### config.mk
export PLATFORM = ihp-sg13g2
export DESIGN_NAME = lsu_data_port
export DESIGN_NICKNAME = d
export VERILOG_FILES = /design/src/rtl/lsu_data_port.sv
export SDC_FILE = /design/constraint.sdc
export NUM_CORES = 1
export LEC_CHECK = 0
export BUFFER_PORTS_ARGS = -buffer_cell sg13g2_buf_2
export CAP_MARGIN = 10
export CORE_UTILIZATION = 35
export DETAILED_ROUTE_END_ITERATION = 10
export PLACE_DENSITY_LB_ADDON = 0.08
export SLEW_MARGIN = 0
export SYNTH_ARGS = -nofsm -noshare
export SYNTH_HDL_FRONTEND = slang
export SYNTH_SLANG_ARGS = --single-unit
### constraint.sdc
create_clock -name clk -period 1.6 [get_ports clk]
set_input_delay 0.4 -clock clk [delete_from_list [all_inputs] [get_ports clk]]
set_output_delay 0.4 -clock clk [all_outputs]
set_load 0.02 [all_outputs]
### src/rtl/lsu_data_port.sv
// Load/store initiator for a byte-laned 32-bit data memory with a synchronous read port.
// Serves one scalar request at a time; misaligned or illegal-size requests never reach memory.
module lsu_data_port #(
   parameter int MEM_LATENCY = 1
) (
   input  logic        clk,
   input  logic        rst_n,
   input  logic        req_valid,
   output logic        req_ready,
   input  logic        req_we,
   input  logic [1:0]  req_size,
   input  logic        req_unsigned,
   input  logic [31:0] req_addr,
   input  logic [31:0] req_wdata,
   output logic        rsp_valid,
   input  logic        rsp_ready,
   output logic [31:0] rsp_rdata,
   output logic        rsp_fault,
   output logic [31:0] mem_raddr,
   output logic [31:0] mem_waddr,
   output logic [31:0] mem_wdata,
   output logic [3:0]  mem_wr,
   input  logic [31:0] mem_rdata
);

   typedef enum logic [1:0] {
      IDLE      = 2'd0,
      STORE     = 2'd1,
      LOAD_WAIT = 2'd2,
      RESP      = 2'd3
   } state_t;

   state_t      state_r;
   logic [2:0]  latCnt_r;
   logic [1:0]  opSize_r;
   logic        zeroExt_r;
   logic [1:0]  laneOff_r;

   logic        accept_s;
   logic        reqFault_s;
   logic [3:0]  laneMask_s;
   logic [31:0] alignedAddr_s;
   logic [31:0] laneWdata_s;
   logic [31:0] loadResult_s;

   function automatic logic [31:0] extendLoad(input logic [31:0] raw, input logic [1:0] size,
                                              input logic zext);
      logic [31:0] res;
      case (size)
         2'b00:   res = {{24{~zext & raw[7]}}, raw[7:0]};
         2'b01:   res = {{16{~zext & raw[15]}}, raw[15:0]};
         default: res = raw;
      endcase
      return res;
   endfunction

   assign accept_s      = req_valid & req_ready;
   assign reqFault_s    = (req_size == 2'b11)
                        | ((req_size == 2'b01) & req_addr[0])
                        | ((req_size == 2'b10) & (req_addr[1:0] != 2'b00));
   assign alignedAddr_s = {req_addr[31:2], 2'b00};
   assign laneWdata_s   = req_wdata << {req_addr[1:0], 3'b000};
   assign loadResult_s  = extendLoad(mem_rdata >> {laneOff_r, 3'b000}, opSize_r, zeroExt_r);

   // Byte-lane write mask for the incoming store
   always_comb begin
      laneMask_s = 4'b0000;
      case (req_size)
         2'b00:   laneMask_s = 4'b0001 << req_addr[1:0];
         2'b01:   laneMask_s = 4'b0011 << req_addr[1:0];
         2'b10:   laneMask_s = 4'b1111;
         default: laneMask_s = 4'b0000;
      endcase
   end

   // Request/response sequencer; every output is a register of this block
   always_ff @(posedge clk or negedge rst_n) begin
      if (!rst_n) begin
         state_r   <= IDLE;
         req_ready <= 1'b1;
         rsp_valid <= 1'b0;
         rsp_fault <= 1'b0;
         rsp_rdata <= 32'h0000_0000;
         mem_raddr <= 32'h0000_0000;
         mem_waddr <= 32'h0000_0000;
         mem_wdata <= 32'h0000_0000;
         mem_wr    <= 4'b0000;
         latCnt_r  <= 3'd0;
         opSize_r  <= 2'b00;
         zeroExt_r <= 1'b0;
         laneOff_r <= 2'b00;
      end else begin
         case (state_r)
            IDLE: begin
               mem_wr <= 4'b0000;
               if (accept_s) begin
                  req_ready <= 1'b0;
                  if (reqFault_s) begin
                     rsp_valid <= 1'b1;
                     rsp_fault <= 1'b1;
                     rsp_rdata <= 32'h0000_0000;
                     state_r   <= RESP;
                  end else if (req_we) begin
                     mem_waddr <= alignedAddr_s;
                     mem_wdata <= laneWdata_s;
                     mem_wr    <= laneMask_s;
                     state_r   <= STORE;
                  end else begin
                     mem_raddr <= alignedAddr_s;
                     opSize_r  <= req_size;
                     zeroExt_r <= req_unsigned;
                     laneOff_r <= req_addr[1:0];
                     latCnt_r  <= 3'(MEM_LATENCY);
                     state_r   <= LOAD_WAIT;
                  end
               end else begin
                  req_ready <= 1'b1;
               end
            end
            STORE: begin
               mem_wr    <= 4'b0000;
               rsp_valid <= 1'b1;
               rsp_fault <= 1'b0;
               rsp_rdata <= 32'h0000_0000;
               state_r   <= RESP;
            end
            LOAD_WAIT: begin
               // Counter runs out on the edge that registers mem_rdata; capture one edge later
               if (latCnt_r == 3'd0) begin
                  rsp_valid <= 1'b1;
                  rsp_fault <= 1'b0;
                  rsp_rdata <= loadResult_s;
                  state_r   <= RESP;
               end else begin
                  latCnt_r <= latCnt_r - 3'd1;
               end
            end
            RESP: begin
               if (rsp_ready) begin
                  rsp_valid <= 1'b0;
                  rsp_fault <= 1'b0;
                  req_ready <= 1'b1;
                  state_r   <= IDLE;
               end else begin
                  rsp_valid <= 1'b1;
               end
            end
            default: begin
               mem_wr    <= 4'b0000;
               rsp_valid <= 1'b0;
               rsp_fault <= 1'b0;
               req_ready <= 1'b1;
               state_r   <= IDLE;
            end
         endcase
      end
   end

endmodule

### ihp-sg13g2_excerpts/config.mk
# From ihp-sg13g2/config.mk (excerpt)
# The design's config.mk overrides what is set with ?=.
export DONT_USE_CELLS += \
sg13g2_lgcp_1 \
sg13g2_sighold \
sg13g2_slgcp_1 \
sg13g2_dfrbp_2
export MIN_ROUTING_LAYER    ?= Metal2
export MAX_ROUTING_LAYER    ?= Metal5
### ihp-sg13g2_excerpts/tech.lef
# From ihp-sg13g2/lef/sg13g2_tech.lef (excerpt)
LAYER Metal2
  TYPE ROUTING ;
  DIRECTION VERTICAL ;
  PITCH 0.48 ;
  WIDTH 0.20 ;
END Metal2
LAYER Metal3
  TYPE ROUTING ;
  DIRECTION HORIZONTAL ;
  PITCH 0.42 ;
  WIDTH 0.20 ;
END Metal3
LAYER Metal4
  TYPE ROUTING ;
  DIRECTION VERTICAL ;
  PITCH 0.48 ;
  WIDTH 0.20 ;
END Metal4
LAYER Metal5
  TYPE ROUTING ;
  DIRECTION HORIZONTAL ;
  PITCH 0.42 ;
  WIDTH 0.20 ;
END Metal5
# From ihp-sg13g2/lef/sg13g2_stdcell.lef (excerpt)
SITE CoreSite
  CLASS CORE ;
  SIZE 0.48 BY 3.78 ;
END CoreSite
### ihp-sg13g2_excerpts/setRC.tcl
# From ihp-sg13g2/setRC.tcl (excerpt)
# kohm/um and pF/um, for estimates until the routed wires are extracted.
set_layer_rc -layer Metal2 -resistance 2.53519E-03 -capacitance 1.69121E-04
set_layer_rc -layer Metal3 -resistance 1.54329E-03 -capacitance 1.82832E-04
set_layer_rc -layer Metal4 -resistance 6.31424E-04 -capacitance 1.66454E-04
set_layer_rc -layer Metal5 -resistance 6.84051E-04 -capacitance 8.57431E-05
set_wire_rc -signal -resistance 2.07259E-03 -capacitance 1.73072E-04
set_wire_rc -clock -resistance 2.48603E-03 -capacitance 1.44812E-04
### ihp-sg13g2_excerpts/cells.lib
/* Excerpt of the cell library that the flow read, with its values unchanged. It holds, for a
   selection of cell families, the type with the most total area after synthesis (run 1). It also
   covers part of the worst setup path after layout (run 1). Some of that path's arcs have their
   delay table, with only the index points near the path's slews and loads. Where several tables fit
   an arc's edges, the slowest sets its delay; tables that set no delay on this path are left out.
   Other cells, attributes and tables are omitted. */
/* ihp-sg13g2/lib/sg13g2_stdcell_typ_1p20V_25C.lib */
library (sg13g2_stdcell_typ_1p20V_25C) {
  delay_model : table_lookup;
  capacitive_load_unit (1,pf);
  leakage_power_unit : "1pW";
  time_unit : "1ns";
  voltage_unit : "1V";
  input_threshold_pct_fall : 50;
  input_threshold_pct_rise : 50;
  nom_temperature : 25;
  nom_voltage : 1.2;
  output_threshold_pct_fall : 50;
  output_threshold_pct_rise : 50;
  slew_lower_threshold_pct_fall : 20;
  slew_lower_threshold_pct_rise : 20;
  slew_upper_threshold_pct_fall : 80;
  slew_upper_threshold_pct_rise : 80;
  operating_conditions (sg13g2_stdcell_typ_1p20V_25C) {
    process : 1;
    temperature : 25;
    voltage : 1.2;
  }
  lu_table_template (TIMING_DELAY_7x7ds1) {
    variable_1 : input_net_transition;
    variable_2 : total_output_net_capacitance;
  }
  cell (sg13g2_a221oi_1) {
    area : 14.5152;
    pin (Y) {
      direction : "output";
      function : "!((A1*A2)+(B1*B2)+C1)";
      timing () {
        related_pin : "B2";
        timing_sense : negative_unate;
        timing_type : combinational;
        when : "(A1 * !A2 * B1 * !C1)";
        cell_rise (TIMING_DELAY_7x7ds1) {
          index_1 ("0.0186, 0.0966");
          index_2 ("0.001, 0.0234");
          values ( \
            "0.107336, 0.3069", \
            "0.136267, 0.33759" \
          );
        }
      }
    }
    pin (A1) {
      direction : "input";
      capacitance : 0.00296655;
    }
    pin (A2) {
      direction : "input";
      capacitance : 0.00300247;
    }
    pin (B1) {
      direction : "input";
      capacitance : 0.00292453;
    }
    pin (B2) {
      direction : "input";
      capacitance : 0.00302059;
    }
    pin (C1) {
      direction : "input";
      capacitance : 0.0028559;
    }
  }
  cell (sg13g2_a22oi_1) {
    area : 10.8486;
    pin (Y) {
      direction : "output";
      function : "!((A1*A2)+(B1*B2))";
      timing () {
        related_pin : "A2";
        timing_sense : negative_unate;
        timing_type : combinational;
        when : "(A1 * B1)";
        cell_fall (TIMING_DELAY_7x7ds1) {
          index_1 ("0.0186, 0.0966, 0.174");
          index_2 ("0.001, 0.0234");
          values ( \
            "0.0483823, 0.143352", \
            "0.0785711, 0.180684", \
            "0.0991092, 0.213344" \
          );
        }
      }
    }
    pin (A1) {
      direction : "input";
      capacitance : 0.00310361;
    }
    pin (A2) {
      direction : "input";
      capacitance : 0.00309569;
    }
    pin (B1) {
      direction : "input";
      capacitance : 0.00303787;
    }
    pin (B2) {
      direction : "input";
      capacitance : 0.00301539;
    }
  }
  cell (sg13g2_buf_1) {
    area : 7.2576;
    pin (X) {
      direction : "output";
      function : "A";
      timing () {
        related_pin : "A";
        timing_sense : positive_unate;
        timing_type : combinational;
        cell_rise (TIMING_DELAY_7x7ds1) {
          index_1 ("0.0186, 0.0966");
          index_2 ("0.0234, 0.039, 0.0648");
          values ( \
            "0.115315, 0.158891, 0.230819", \
            "0.149228, 0.192875, 0.26469" \
          );
        }
      }
    }
    pin (A) {
      direction : "input";
      capacitance : 0.00226339;
    }
  }
  cell (sg13g2_buf_8) {
    area : 23.5872;
    pin (X) {
      direction : "output";
      function : "A";
      timing () {
        related_pin : "A";
        timing_sense : positive_unate;
        timing_type : combinational;
        cell_rise (TIMING_DELAY_7x7ds1) {
          index_1 ("0.0966, 0.174, 0.3294");
          index_2 ("0.001, 0.1872, 0.312");
          values ( \
            "0.0936785, 0.167695, 0.211413", \
            "0.118276, 0.194256, 0.23788", \
            "0.153844, 0.234287, 0.277558" \
          );
        }
      }
    }
    pin (A) {
      direction : "input";
      capacitance : 0.00856578;
    }
  }
  cell (sg13g2_dfrbpq_1) {
    area : 48.9888;
    cell_leakage_power : 510.516;
    pin (Q) {
      direction : "output";
      function : "IQ";
      timing () {
        related_pin : "CLK";
        timing_sense : non_unate;
        timing_type : rising_edge;
        cell_rise (TIMING_DELAY_7x7ds1) {
          index_1 ("0.0186, 0.0966, 0.174");
          index_2 ("0.001, 0.0234");
          values ( \
            "0.156312, 0.221556", \
            "0.193883, 0.259702", \
            "0.219552, 0.28525" \
          );
        }
      }
    }
    pin (CLK) {
      direction : "input";
      capacitance : 0.00276968;
    }
    pin (D) {
      direction : "input";
      capacitance : 0.00141962;
    }
    pin (RESET_B) {
      direction : "input";
      capacitance : 0.00508666;
    }
    ff (IQ,IQN) {
      clear : "RESET_B'";
      clocked_on : "CLK";
      next_state : "D";
    }
  }
  cell (sg13g2_mux2_1) {
    area : 18.144;
    cell_leakage_power : 246.339;
    pin (X) {
      direction : "output";
      function : "(!S*A0)+(S*A1)";
    }
    pin (A0) {
      direction : "input";
      capacitance : 0.00278055;
    }
    pin (A1) {
      direction : "input";
      capacitance : 0.00288461;
    }
    pin (S) {
      direction : "input";
      capacitance : 0.00505031;
    }
  }
  cell (sg13g2_nand2_1) {
    area : 7.2576;
    pin (Y) {
      direction : "output";
      function : "!(A*B)";
      timing () {
        related_pin : "B";
        timing_sense : negative_unate;
        timing_type : combinational;
        cell_rise (TIMING_DELAY_7x7ds1) {
          index_1 ("0.0186, 0.0966");
          index_2 ("0.001, 0.0234, 0.039");
          values ( \
            "0.0264791, 0.090237, 0.133536", \
            "0.0522366, 0.133473, 0.178013" \
          );
        }
      }
    }
    pin (A) {
      direction : "input";
      capacitance : 0.00288593;
    }
    pin (B) {
      direction : "input";
      capacitance : 0.00297812;
    }
  }
  cell (sg13g2_nor2_1) {
    area : 7.2576;
    pin (Y) {
      direction : "output";
      function : "!(A+B)";
      timing () {
        related_pin : "A";
        timing_sense : negative_unate;
        timing_type : combinational;
        cell_fall (TIMING_DELAY_7x7ds1) {
          index_1 ("0.0186, 0.0966, 0.174");
          index_2 ("0.001, 0.0234");
          values ( \
            "0.025147, 0.0766595", \
            "0.0514367, 0.123247", \
            "0.0665129, 0.158645" \
          );
        }
      }
    }
    pin (A) {
      direction : "input";
      capacitance : 0.00304068;
    }
    pin (B) {
      direction : "input";
      capacitance : 0.00291906;
    }
  }
  cell (sg13g2_o21ai_1) {
    area : 9.072;
    cell_leakage_power : 126.64;
    pin (Y) {
      direction : "output";
      function : "!((A1+A2)*B1)";
    }
    pin (A1) {
      direction : "input";
      capacitance : 0.00337155;
    }
    pin (A2) {
      direction : "input";
      capacitance : 0.0033406;
    }
    pin (B1) {
      direction : "input";
      capacitance : 0.00320963;
    }
  }
}
Word level (Yosys, flattened, before mapping) --
Index checks and enable logic that the tools add are counted.
Word-level totals: register bits 141, bits of input ports 104, output and inout port bits 135
Operators by class: shift operators 4, reductions and logical operators 17, mux-type cells 32, bitwise operators 10, add/subtract/negate cells 1, eq/ne operators 14
Operators with widths (number):
- two-way mux 32 bit | 3
- case mux 32 bit (3 select lines) | 1
- case mux 32 bit (2 select lines) | 1
- << shifter 32 x 5 -> 32 bit | 1
- right shift 32 x 5 -> 32 bit | 1
- AND reduction 4 bit | 4
- inequality test 2 bit, second input constant | 7
- two-way mux 3 bit | 4
- two-way mux 4 bit | 3
- case mux 4 bit (3 select lines) | 1
- two-way mux 2 bit | 5
- equality test 2 bit, second input constant | 4
- two-way mux 1 bit | 8
- case mux 1 bit (4 select lines) | 2
- case mux 2 bit (4 select lines) | 1
- case mux 4 bit (2 select lines) | 1
- nonzero test 2 bit | 4
- equality test 2 x 1 -> 1 bit, second input constant | 3
- logical NOT 2 bit | 3
- case mux 3 bit (2 select lines) | 1
- AND reduction 3 bit | 2
- AND 1 bit | 5
- AND reduction 5 bit | 1
- << shifter 1 x 2 -> 4 bit, first input constant | 1
- 8 further kinds | 11

Depth between registers and ports, before layout --
Gate-level depths: netlist (run 1).
word-level depth 7, depth in mapped cells 9

Least setup slack after synthesis (run 1) --
OpenSTA, ideal clock, no wires.
path type input port to flip-flop, from in req_addr[0], to reg mem_raddr[10], arrival 1.283 ns, data required time 1.478 ns, cell stages on the path 6, path slack 0.195 ns, library setup time 0.122 ns, path through buf_8 -> o21ai_1 -> nand2_2 -> nor4_2 -> buf_8 -> mux2_1
On the way: longest elaborated chain between the ends 5, elaborated cells on any way between the ends 7, classes of those cells bitwise (5); reduce/logical (2)
Ends and longest elaborated chain:
- start, declared | RTL line 13 | input logic [31:0] req_addr,
- AND 1 bit / nonzero test 2 bit (equally long branches) | RTL line 59, 60
- bitwise OR 1 bit / AND 1 bit (equally long branches) | RTL line 59, 60
- bitwise OR 1 bit * | RTL line 60 | | ((req_size == 2'b10) & (req_addr[1:0] != 2'b00));
- inverter 1 bit (no line) *
- AND reduction 4 bit (no line) *
- end signal, assigned | RTL line 109 | mem_raddr <= alignedAddr_s;
- end, declared | RTL line 19 | output logic [31:0] mem_raddr,
Mark *: on every way between the ends. The rest lies on a longest branch, timed or not. A chain may end at the register's enable or synchronous reset.

Worst setup path in the final report (run 1) --
from reg state_r[1], to reg rsp_rdata[31]
On the way: longest elaborated chain between the ends 3, elaborated cells on any way between the ends 9, classes of those cells eq/ne (5); mux (1); reduce/logical (3)
Ends and longest elaborated chain:
- start, declared | RTL line 33 | state_t state_r;
- start signal, assigned | RTL line 79 | state_r <= IDLE;
- start signal, assigned | RTL line 102 | state_r <= RESP;
- start signal, assigned | RTL line 107 | state_r <= STORE;
- equality test 2 bit, or another cell as far along | RTL line 93 | case (state_r)
- inequality test 2 bit (no line) / nonzero test 3 bit (equally long branches)
- AND reduction 4 bit (no line)
- end signal, assigned | RTL line 132 | rsp_rdata <= loadResult_s;
- end, declared | RTL line 17 | output logic [31:0] rsp_rdata,
Several ways; a longest one is shown, not always the timed one.

Cells and area after synthesis (run 1), for the excerpt's cell types --
Instances and area:
- dfrbpq_1 | number 141, area 6907.4 um^2
- mux2_1 | number 88, area 1596.7 um^2
- o21ai_1 | number 59, area 535.2 um^2
- nand2_1 | number 73, area 529.8 um^2
- a22oi_1 | number 32, area 347.2 um^2
- buf_1 | number 18, area 130.6 um^2
- buf_8 | number 5, area 117.9 um^2
- nor2_1 | number 8, area 58.1 um^2
- a221oi_1 | number 1, area 14.5 um^2
- other types (22) | number 183, area 1741.8 um^2
- all cells | number 608, area 11979.3 um^2

Cell delays on the worst setup path of the routed design (run 1) --
Extracted parasitics: loads include the wires, and delays are computed at the effective capacitance, not at the whole load.
Start of the path: path type flip-flop to flip-flop, clock arrival at the launching flip-flop 0.3637 ns
Arcs:
- dfrbpq_1 | timing arc CLK to Q, edges rise to rise, input wire delay 0.0000 ns, input slew 0.0233 ns, fanout 5, output load 0.0190 pF, cell delay 0.2110 ns
- buf_1 | timing arc A to X, edges rise to rise, input wire delay 0.0002 ns, input slew 0.0848 ns, fanout 8, output load 0.0396 pF, cell delay 0.1891 ns
- nor2_1 | timing arc A to Y, edges rise to fall, input wire delay 0.0004 ns, input slew 0.1664 ns, fanout 2, output load 0.0063 pF, cell delay 0.0864 ns
- a221oi_1 | timing arc B2 to Y, edges fall to rise, input wire delay 0.0000 ns, input slew 0.0559 ns, fanout 1, output load 0.0152 pF, cell delay 0.2485 ns
- buf_8 | timing arc A to X, edges rise to rise, input wire delay 0.0003 ns, input slew 0.2484 ns, fanout 8, output load 0.0396 pF, cell delay 0.1514 ns
- buf_1 | timing arc A to X, edges rise to rise, input wire delay 0.0005 ns, input slew 0.0419 ns, fanout 8, output load 0.0378 pF, cell delay 0.1654 ns
- a22oi_1 | timing arc A2 to Y, edges rise to fall, input wire delay 0.0004 ns, input slew 0.1592 ns, fanout 1, output load 0.0087 pF, cell delay 0.1338 ns
- nand2_1 | timing arc B to Y, edges fall to rise, input wire delay 0.0001 ns, input slew 0.0900 ns, fanout 1, output load 0.0046 pF, cell delay 0.0629 ns
End of the path: arrival 1.6141 ns, data required time 1.8488 ns, path slack 0.2346 ns

==> flow_summary.toml, run 1 <==
[finish]
fin_nets = 1041
n_antenna_cell = 0
multiInputGateArea_um2 = 4471
register_area_um2 = 6907
postLayoutCoreUtil_pct = 47.91
fillers = 1980
drive_above_1_share_pct = 33.23
syn_to_final_growth_pct = 33.74
fin_area_um2 = 16020

[clock_tree]
cts_resized = 0
clk_latency_ns = 0.37
cts_buffer_depth = 3
postCtsSetupRepairBufs = 0
cts_inserted_buffers = 49
cts_tree = "built"
h-tree-depth = 5
clkSlewWorstSetupHoldPaths_ns = 0.03
cts.sinks = 141
root_buffer = "buf_8"
postCtsHoldBufs = 0

[power]
peakVddDrop_v = 0.02745
leakage_nw = 1199
power.density_nw_per_um2 = 922.3

[die]
fp.dieW_um = 220.0
dieHeight_um = 220.0
boundaryPins = 239
nWellTaps = 0
initial_core_util_pct = 35.82
coreArea_um2 = 33440
num_rows = 48
dieArea_um2 = 48410

[yosys]
synth.most_common_cell = "dfrbpq_1"
syn_inst = 608
synthTopCellsByCount = "dfrbpq_1, mux2_1, nand2_1"
synth_ff_type = "dfrbpq_1"
synth.avg_cell_area_um2 = 19.70
synth.area.top_cells = "dfrbpq_1, mux2_1, o21ai_1, nand2_1, a21oi_1"
synth_warnings = 1
yosysUniqueCellTypes = 31
yosys_register_bits = 141
synth_top_cell_by_area = "dfrbpq_1"
ys_seq_area_share_pct = 57.66
syn_area_um2 = 11980
synthDominantCellAreaShare_pct = 57.66

[placement]
dp_hpwl_mm = 24.61
place_area_um2 = 14450
gp_congestion = 0.5712
pre_cts_slack_ns = -0.03956
io_buffers = 234

[min_path]
hold_depth = 3
min-delay-start = "req_wdata[5]"
hold_class = "in2reg"

[critical_path]
critPathMostFrequentCell = "buf_1"
cpLargestDelayFamily = "buffers and inverters"
r2r_slack_ns = 0.23
cp-startpoint = "state_r[1]"
cp_num_buf_inv = 3
cp_slowest_stage_delay_ns = 0.25
rr_startpoint = "state_r[1]"
endpoint = "rsp_rdata[31]"
r2r_end = "rsp_rdata[31]"
crit_chain = "buf_1 -> nor2_1 -> a221oi_1 -> buf_8 -> buf_1 -> a22oi_1 -> nand2_1"
rr_worst_depth = 7
slowest_stage = "a221oi_1"
cp-end-kind = "register"
cp-start-kind = "register"
cp.depth = 7
cp_data_arrival_time_ns = 1.61
critical_path_class = "reg2reg"
required_ns = 1.85
worstPathMaxFanout = 8

[grt]
grt-ovfl-total = 0
grt_pass1_wl_mm = 44.86
first_global_vias = 6177
antenna_found_initial = 0
grt_max_degree = 17
track_usage_pct = 8.252

[job]
maxCapViolCount = 0

[outcome]
violations = "fanout limit"
outcome = "finished, violations left"

[sta]
slew_violations = 0
min_period_over_period_pct = 85.33
holdWs_ns = 0.2216
slew-limit-headroom_pct = 88.86
hold_viol_final = 0
tightest_slew_ns = 0.2793
fanout_violations = 1
worst_slack_ns = 0.2346
setup_viol = 0
post-route-min-period_ns = 1.365
rsz0062_at_grt = "no"
max_freq_mhz = 732.4
finalClockSkew_ns = 0.005094

[drt]
first_pass_iters = 4
ant_nets = 0
totalWireLength_mm = 30.34
viasPerCell = 5.887
drt-initial-drc-count = 213
drc = 0
routedWlPerCell_um = 32.00
vias = 5581
==> worst min path at each step <==
stage and endpoint:
6_report mem_wdata[5], 5_1_grt mem_waddr[22], 4_1_cts mem_raddr[27], 3_5_place_dp rsp_rdata[9]
3_3_place_gp rsp_rdata[8], 2_1_floorplan latCnt_r[2]
==> flip-flops by register name, summed over array words and instances, names as in the netlist <==
register / count
rsp_fault: 1
opSize_r: 2
latCnt_r: 3
rsp_rdata: 32
mem_wr: 4
zeroExt_r: 1
mem_wdata: 32
req_ready: 1
mem_waddr: 30
rsp_valid: 1
state_r: 2
laneOff_r: 2
mem_raddr: 30
==> report_power, final <==
group	switching, mW	total [mW]	internal, mW
registers	0.463	6.84	6.38
logic	2.02	3.68	1.66
clock network	1.27	4.26	2.98
==> layer usage <==
layer	up-vias	wire length, µm	track usage [%]
Metal1	2904	-	-
Metal3	54	14770	14.33
Metal2	2623	15060	18.82
Metal5	-	0	0
Metal4	0	510	0.2725
==> worst register-to-register path, delay by kind of cell, from the launching register on <==
kind	cells	stage delay, ns
compound gates	2	0.38
simple gates	2	0.15
flops	1	0.21
buf+inv	3	0.51
==> per-stage QoR <==
| stage | cells | total power, mW | setup TNS [ns] |
|---|---|---|---|
| CTS | 948 | 14.90 | 0 |
| detailed placement | 886 | 10.59 | -0.1666 |
| global placement | 886 | 10.55 | 0 |
| global route | 948 | 15.45 | 0 |
| floorplan | 611 | 8.935 | 0 |
| finish | 948 | 14.78 | 0 |
==> logic make-up (layout without fill, tap and decap cells) <==
kind of cell | count (synthesis) | after routing | share of synthesized area (%)
mux | 90 | 90 | 13.96
flops | 141 | 141 | 57.66
simple gates | 160 | 160 | 11.30
other cells | 1 | 4 | 0.06058
compound gates | 149 | 149 | 12.05
buf+inv | 67 | 404 | 4.968
==> placed cells by master (no fill, tap or decap) <==
cell      synthesis  final
nor4_2            1      1
nor2b_1           3      3
nand4_1           1      1
nor2b_2           1      1
nor3_2            2      2
nand2b_1          5      5
nor3_1           11     11
mux2_1           88     88
mux4_1            2      2
tielo             1      4
nand3b_1          2      2
buf_1            18     65
buf_2            24    247
inv_1            17     30
buf_16            0     16
buf_8             5     39
buf_4             2      6
nor2_1            8      8
and4_1            1      1
a22oi_1          32     32
nor2_2            1      1
a21o_1            8      8
and2_1           35     35
a221oi_1          1      1
o21ai_1          59     59
nand2_1          73     73
nand3_1          11     11
dfrbpq_1        141    141
a21oi_1          49     49
nand2_2           1      1
or2_1             4      4
inv_2             1      1
==> cell type report <==
cell class                 count  area share, %
clock inverter                13         0.4416
inverter                      18         0.6228
tie                            4         0.1812
clock buffer                  49          9.387
timing repair buffer         324          18.36
multi-input combinational    399          27.90
sequential                   141          43.11
No activity file was read; power rests on OpenSTA's default activity.
==> run 2, diff against run 1 <==
--- a/config.mk
+++ b/config.mk
@@ -7,9 +7,12 @@
 export LEC_CHECK = 0
 export BUFFER_PORTS_ARGS = -buffer_cell sg13g2_buf_2
 export CAP_MARGIN = 10
+export CORE_MARGIN = 25
 export CORE_UTILIZATION = 35
+export CTS_CLUSTER_SIZE = 8
 export DETAILED_ROUTE_END_ITERATION = 10
 export PLACE_DENSITY_LB_ADDON = 0.08
+export SETUP_SLACK_MARGIN = 0.1
 export SLEW_MARGIN = 0
 export SYNTH_ARGS = -nofsm -noshare
 export SYNTH_HDL_FRONTEND = slang
==> flow_summary.toml, run 2 (synthesis gave the netlist of run 1 again) <==
[outcome]
outcome = "finished, violations left"
violations = "fanout limit"

[clock_tree]
postCtsSetupRepairBufs = 0
clk_latency_ns = 0.37
clkSlewWorstSetupHoldPaths_ns = 0.03
cts_resized = 0
postCtsHoldBufs = 0
cts_tree = "built"
h-tree-depth = 5
cts.sinks = 141
root_buffer = "buf_8"
cts_inserted_buffers = 49
cts_buffer_depth = 3

[finish]
final_common_cell = "buf_2"
layout_common_cells = "buf_2, dfrbpq_1, mux2_1, nand2_1, buf_1"
drive_above_1_share_pct = 33.54
fin_nets = 1041
n_antenna_cell = 0
syn_to_final_growth_pct = 33.92
fin_area_um2 = 16040
top_regs = "mem_wdata (32), rsp_rdata (32)"

[sta]
tightest_slew_ns = 0.2770
setup_viol = 0
slew-limit-headroom_pct = 88.95
rsz0062_at_grt = "no"
fanout_violations = 1
hold_viol_final = 0
post-route-min-period_ns = 1.303
max_freq_mhz = 767.4
slew_violations = 0
finalClockSkew_ns = 0.004589
min_period_over_period_pct = 81.44
fin_setup_tns_ns = 0

[drt]
drc = 0
first_pass_iters = 4
wl_metal3_mm = 15.91
wl_metal2_mm = 16.26
drt-initial-drc-count = 210
ant_nets = 0
totalWireLength_mm = 32.36
wl_metal4_um = 186
viasPerCell = 5.834
vias = 5531
routedWlPerCell_um = 34.14

[placement]
place_area_um2 = 14470
gp_congestion = 0.5948
dp_hpwl_mm = 26.76
io_buffers = 234

[die]
dieArea_um2 = 55230
fp.dieW_um = 235.0
dieHeight_um = 235.0
num_rows = 48
nWellTaps = 0
boundaryPins = 239
initial_core_util_pct = 35.82
coreArea_um2 = 33440

[grt]
track_usage_pct = 7.705
grt-ovfl-total = 0
first_global_vias = 6254
antenna_found_initial = 0
grt_max_degree = 17
grt_pass1_wl_mm = 47.20

[critical_path]
cp-end-kind = "register"
cp_slowest_stage_delay_ns = 0.24
critical_path_class = "reg2reg"
cp-start-kind = "register"
worstPathMaxFanout = 8
cp_data_arrival_time_ns = 1.53
crit_chain = "or2_1 -> nor2_2 -> nand3_1 -> buf_4 -> buf_2 -> buf_1 -> o21ai_1"
slowest_stage = "dfrbpq_1"
required_ns = 1.83

[power]
power.density_nw_per_um2 = 917.9
leakage_nw = 1205
peakVddDrop_v = 0.01096

[job]
maxCapViolCount = 0

[min_path]
hold_class = "in2reg"
[run 2: stage by stage]
stage	power (mW)	setup slack (ns)	util, %	hold slack [ns]	cells
after floorplan	8.935	0.1950	-	0.2753	611
after global placement	10.49	0.03291	43.27	0.2742	886
after detailed placement	10.54	0.03030	43.27	0.2775	886
after CTS	14.85	0.2773	47.98	0.2052	948
after global routing	15.42	0.1519	47.98	0.1974	948
final	14.73	0.2969	47.98	0.2290	948
[run 2: area by class of cell]
type / count / area (µm²)
clock inverter: 13 / 70.76
inverter: 18 / 99.79
timing repair buffer: 324 / 2963
fill: 1944 / 17400
multi-input combinational: 399 / 4471
clock buffer: 49 / 1504
tie: 4 / 29.03
sequential: 141 / 6907
[run 2: power breakdown]
group	internal, mW	switching [mW]	total (mW)
combinational	1.58	2.03	3.61
sequential	6.38	0.466	6.84
clock	2.98	1.29	4.27
[run 2: worst paths after layout]
check	start	end	slack, ns	depth (start not counted)
setup / recovery	state_r[1]	mem_wdata[18]	0.30	7
hold / removal	req_we	state_r[0]	0.23	3
setup reg to reg	state_r[1]	mem_wdata[18]	0.30	7
hold reg to reg	rsp_valid	rsp_valid	0.28	2
max in group asynchronous	rst_n	rsp_rdata[11]	0.85	3
min in group asynchronous	rst_n	mem_wdata[20]	0.41	2
[run 2: layer usage]
metal,global-route usage (%),share of wire [%],up-vias
Metal3,13.71,49,40
Metal4,0,0.57,2
Metal2,17.45,50,2594
Metal1,-,-,2895
Metal5,0,0.022,-
[run 2: worst max-delay path: cells and delay by family, from the launching register on]
| family | cells | cell delay [ns] |
|---|---|---|
| AND/OR/NAND/NOR | 3 | 0.43 |
| flip-flops | 1 | 0.24 |
| AO/OA/AOI/OAI | 1 | 0.12 |
| buffers and inverters | 3 | 0.36 |
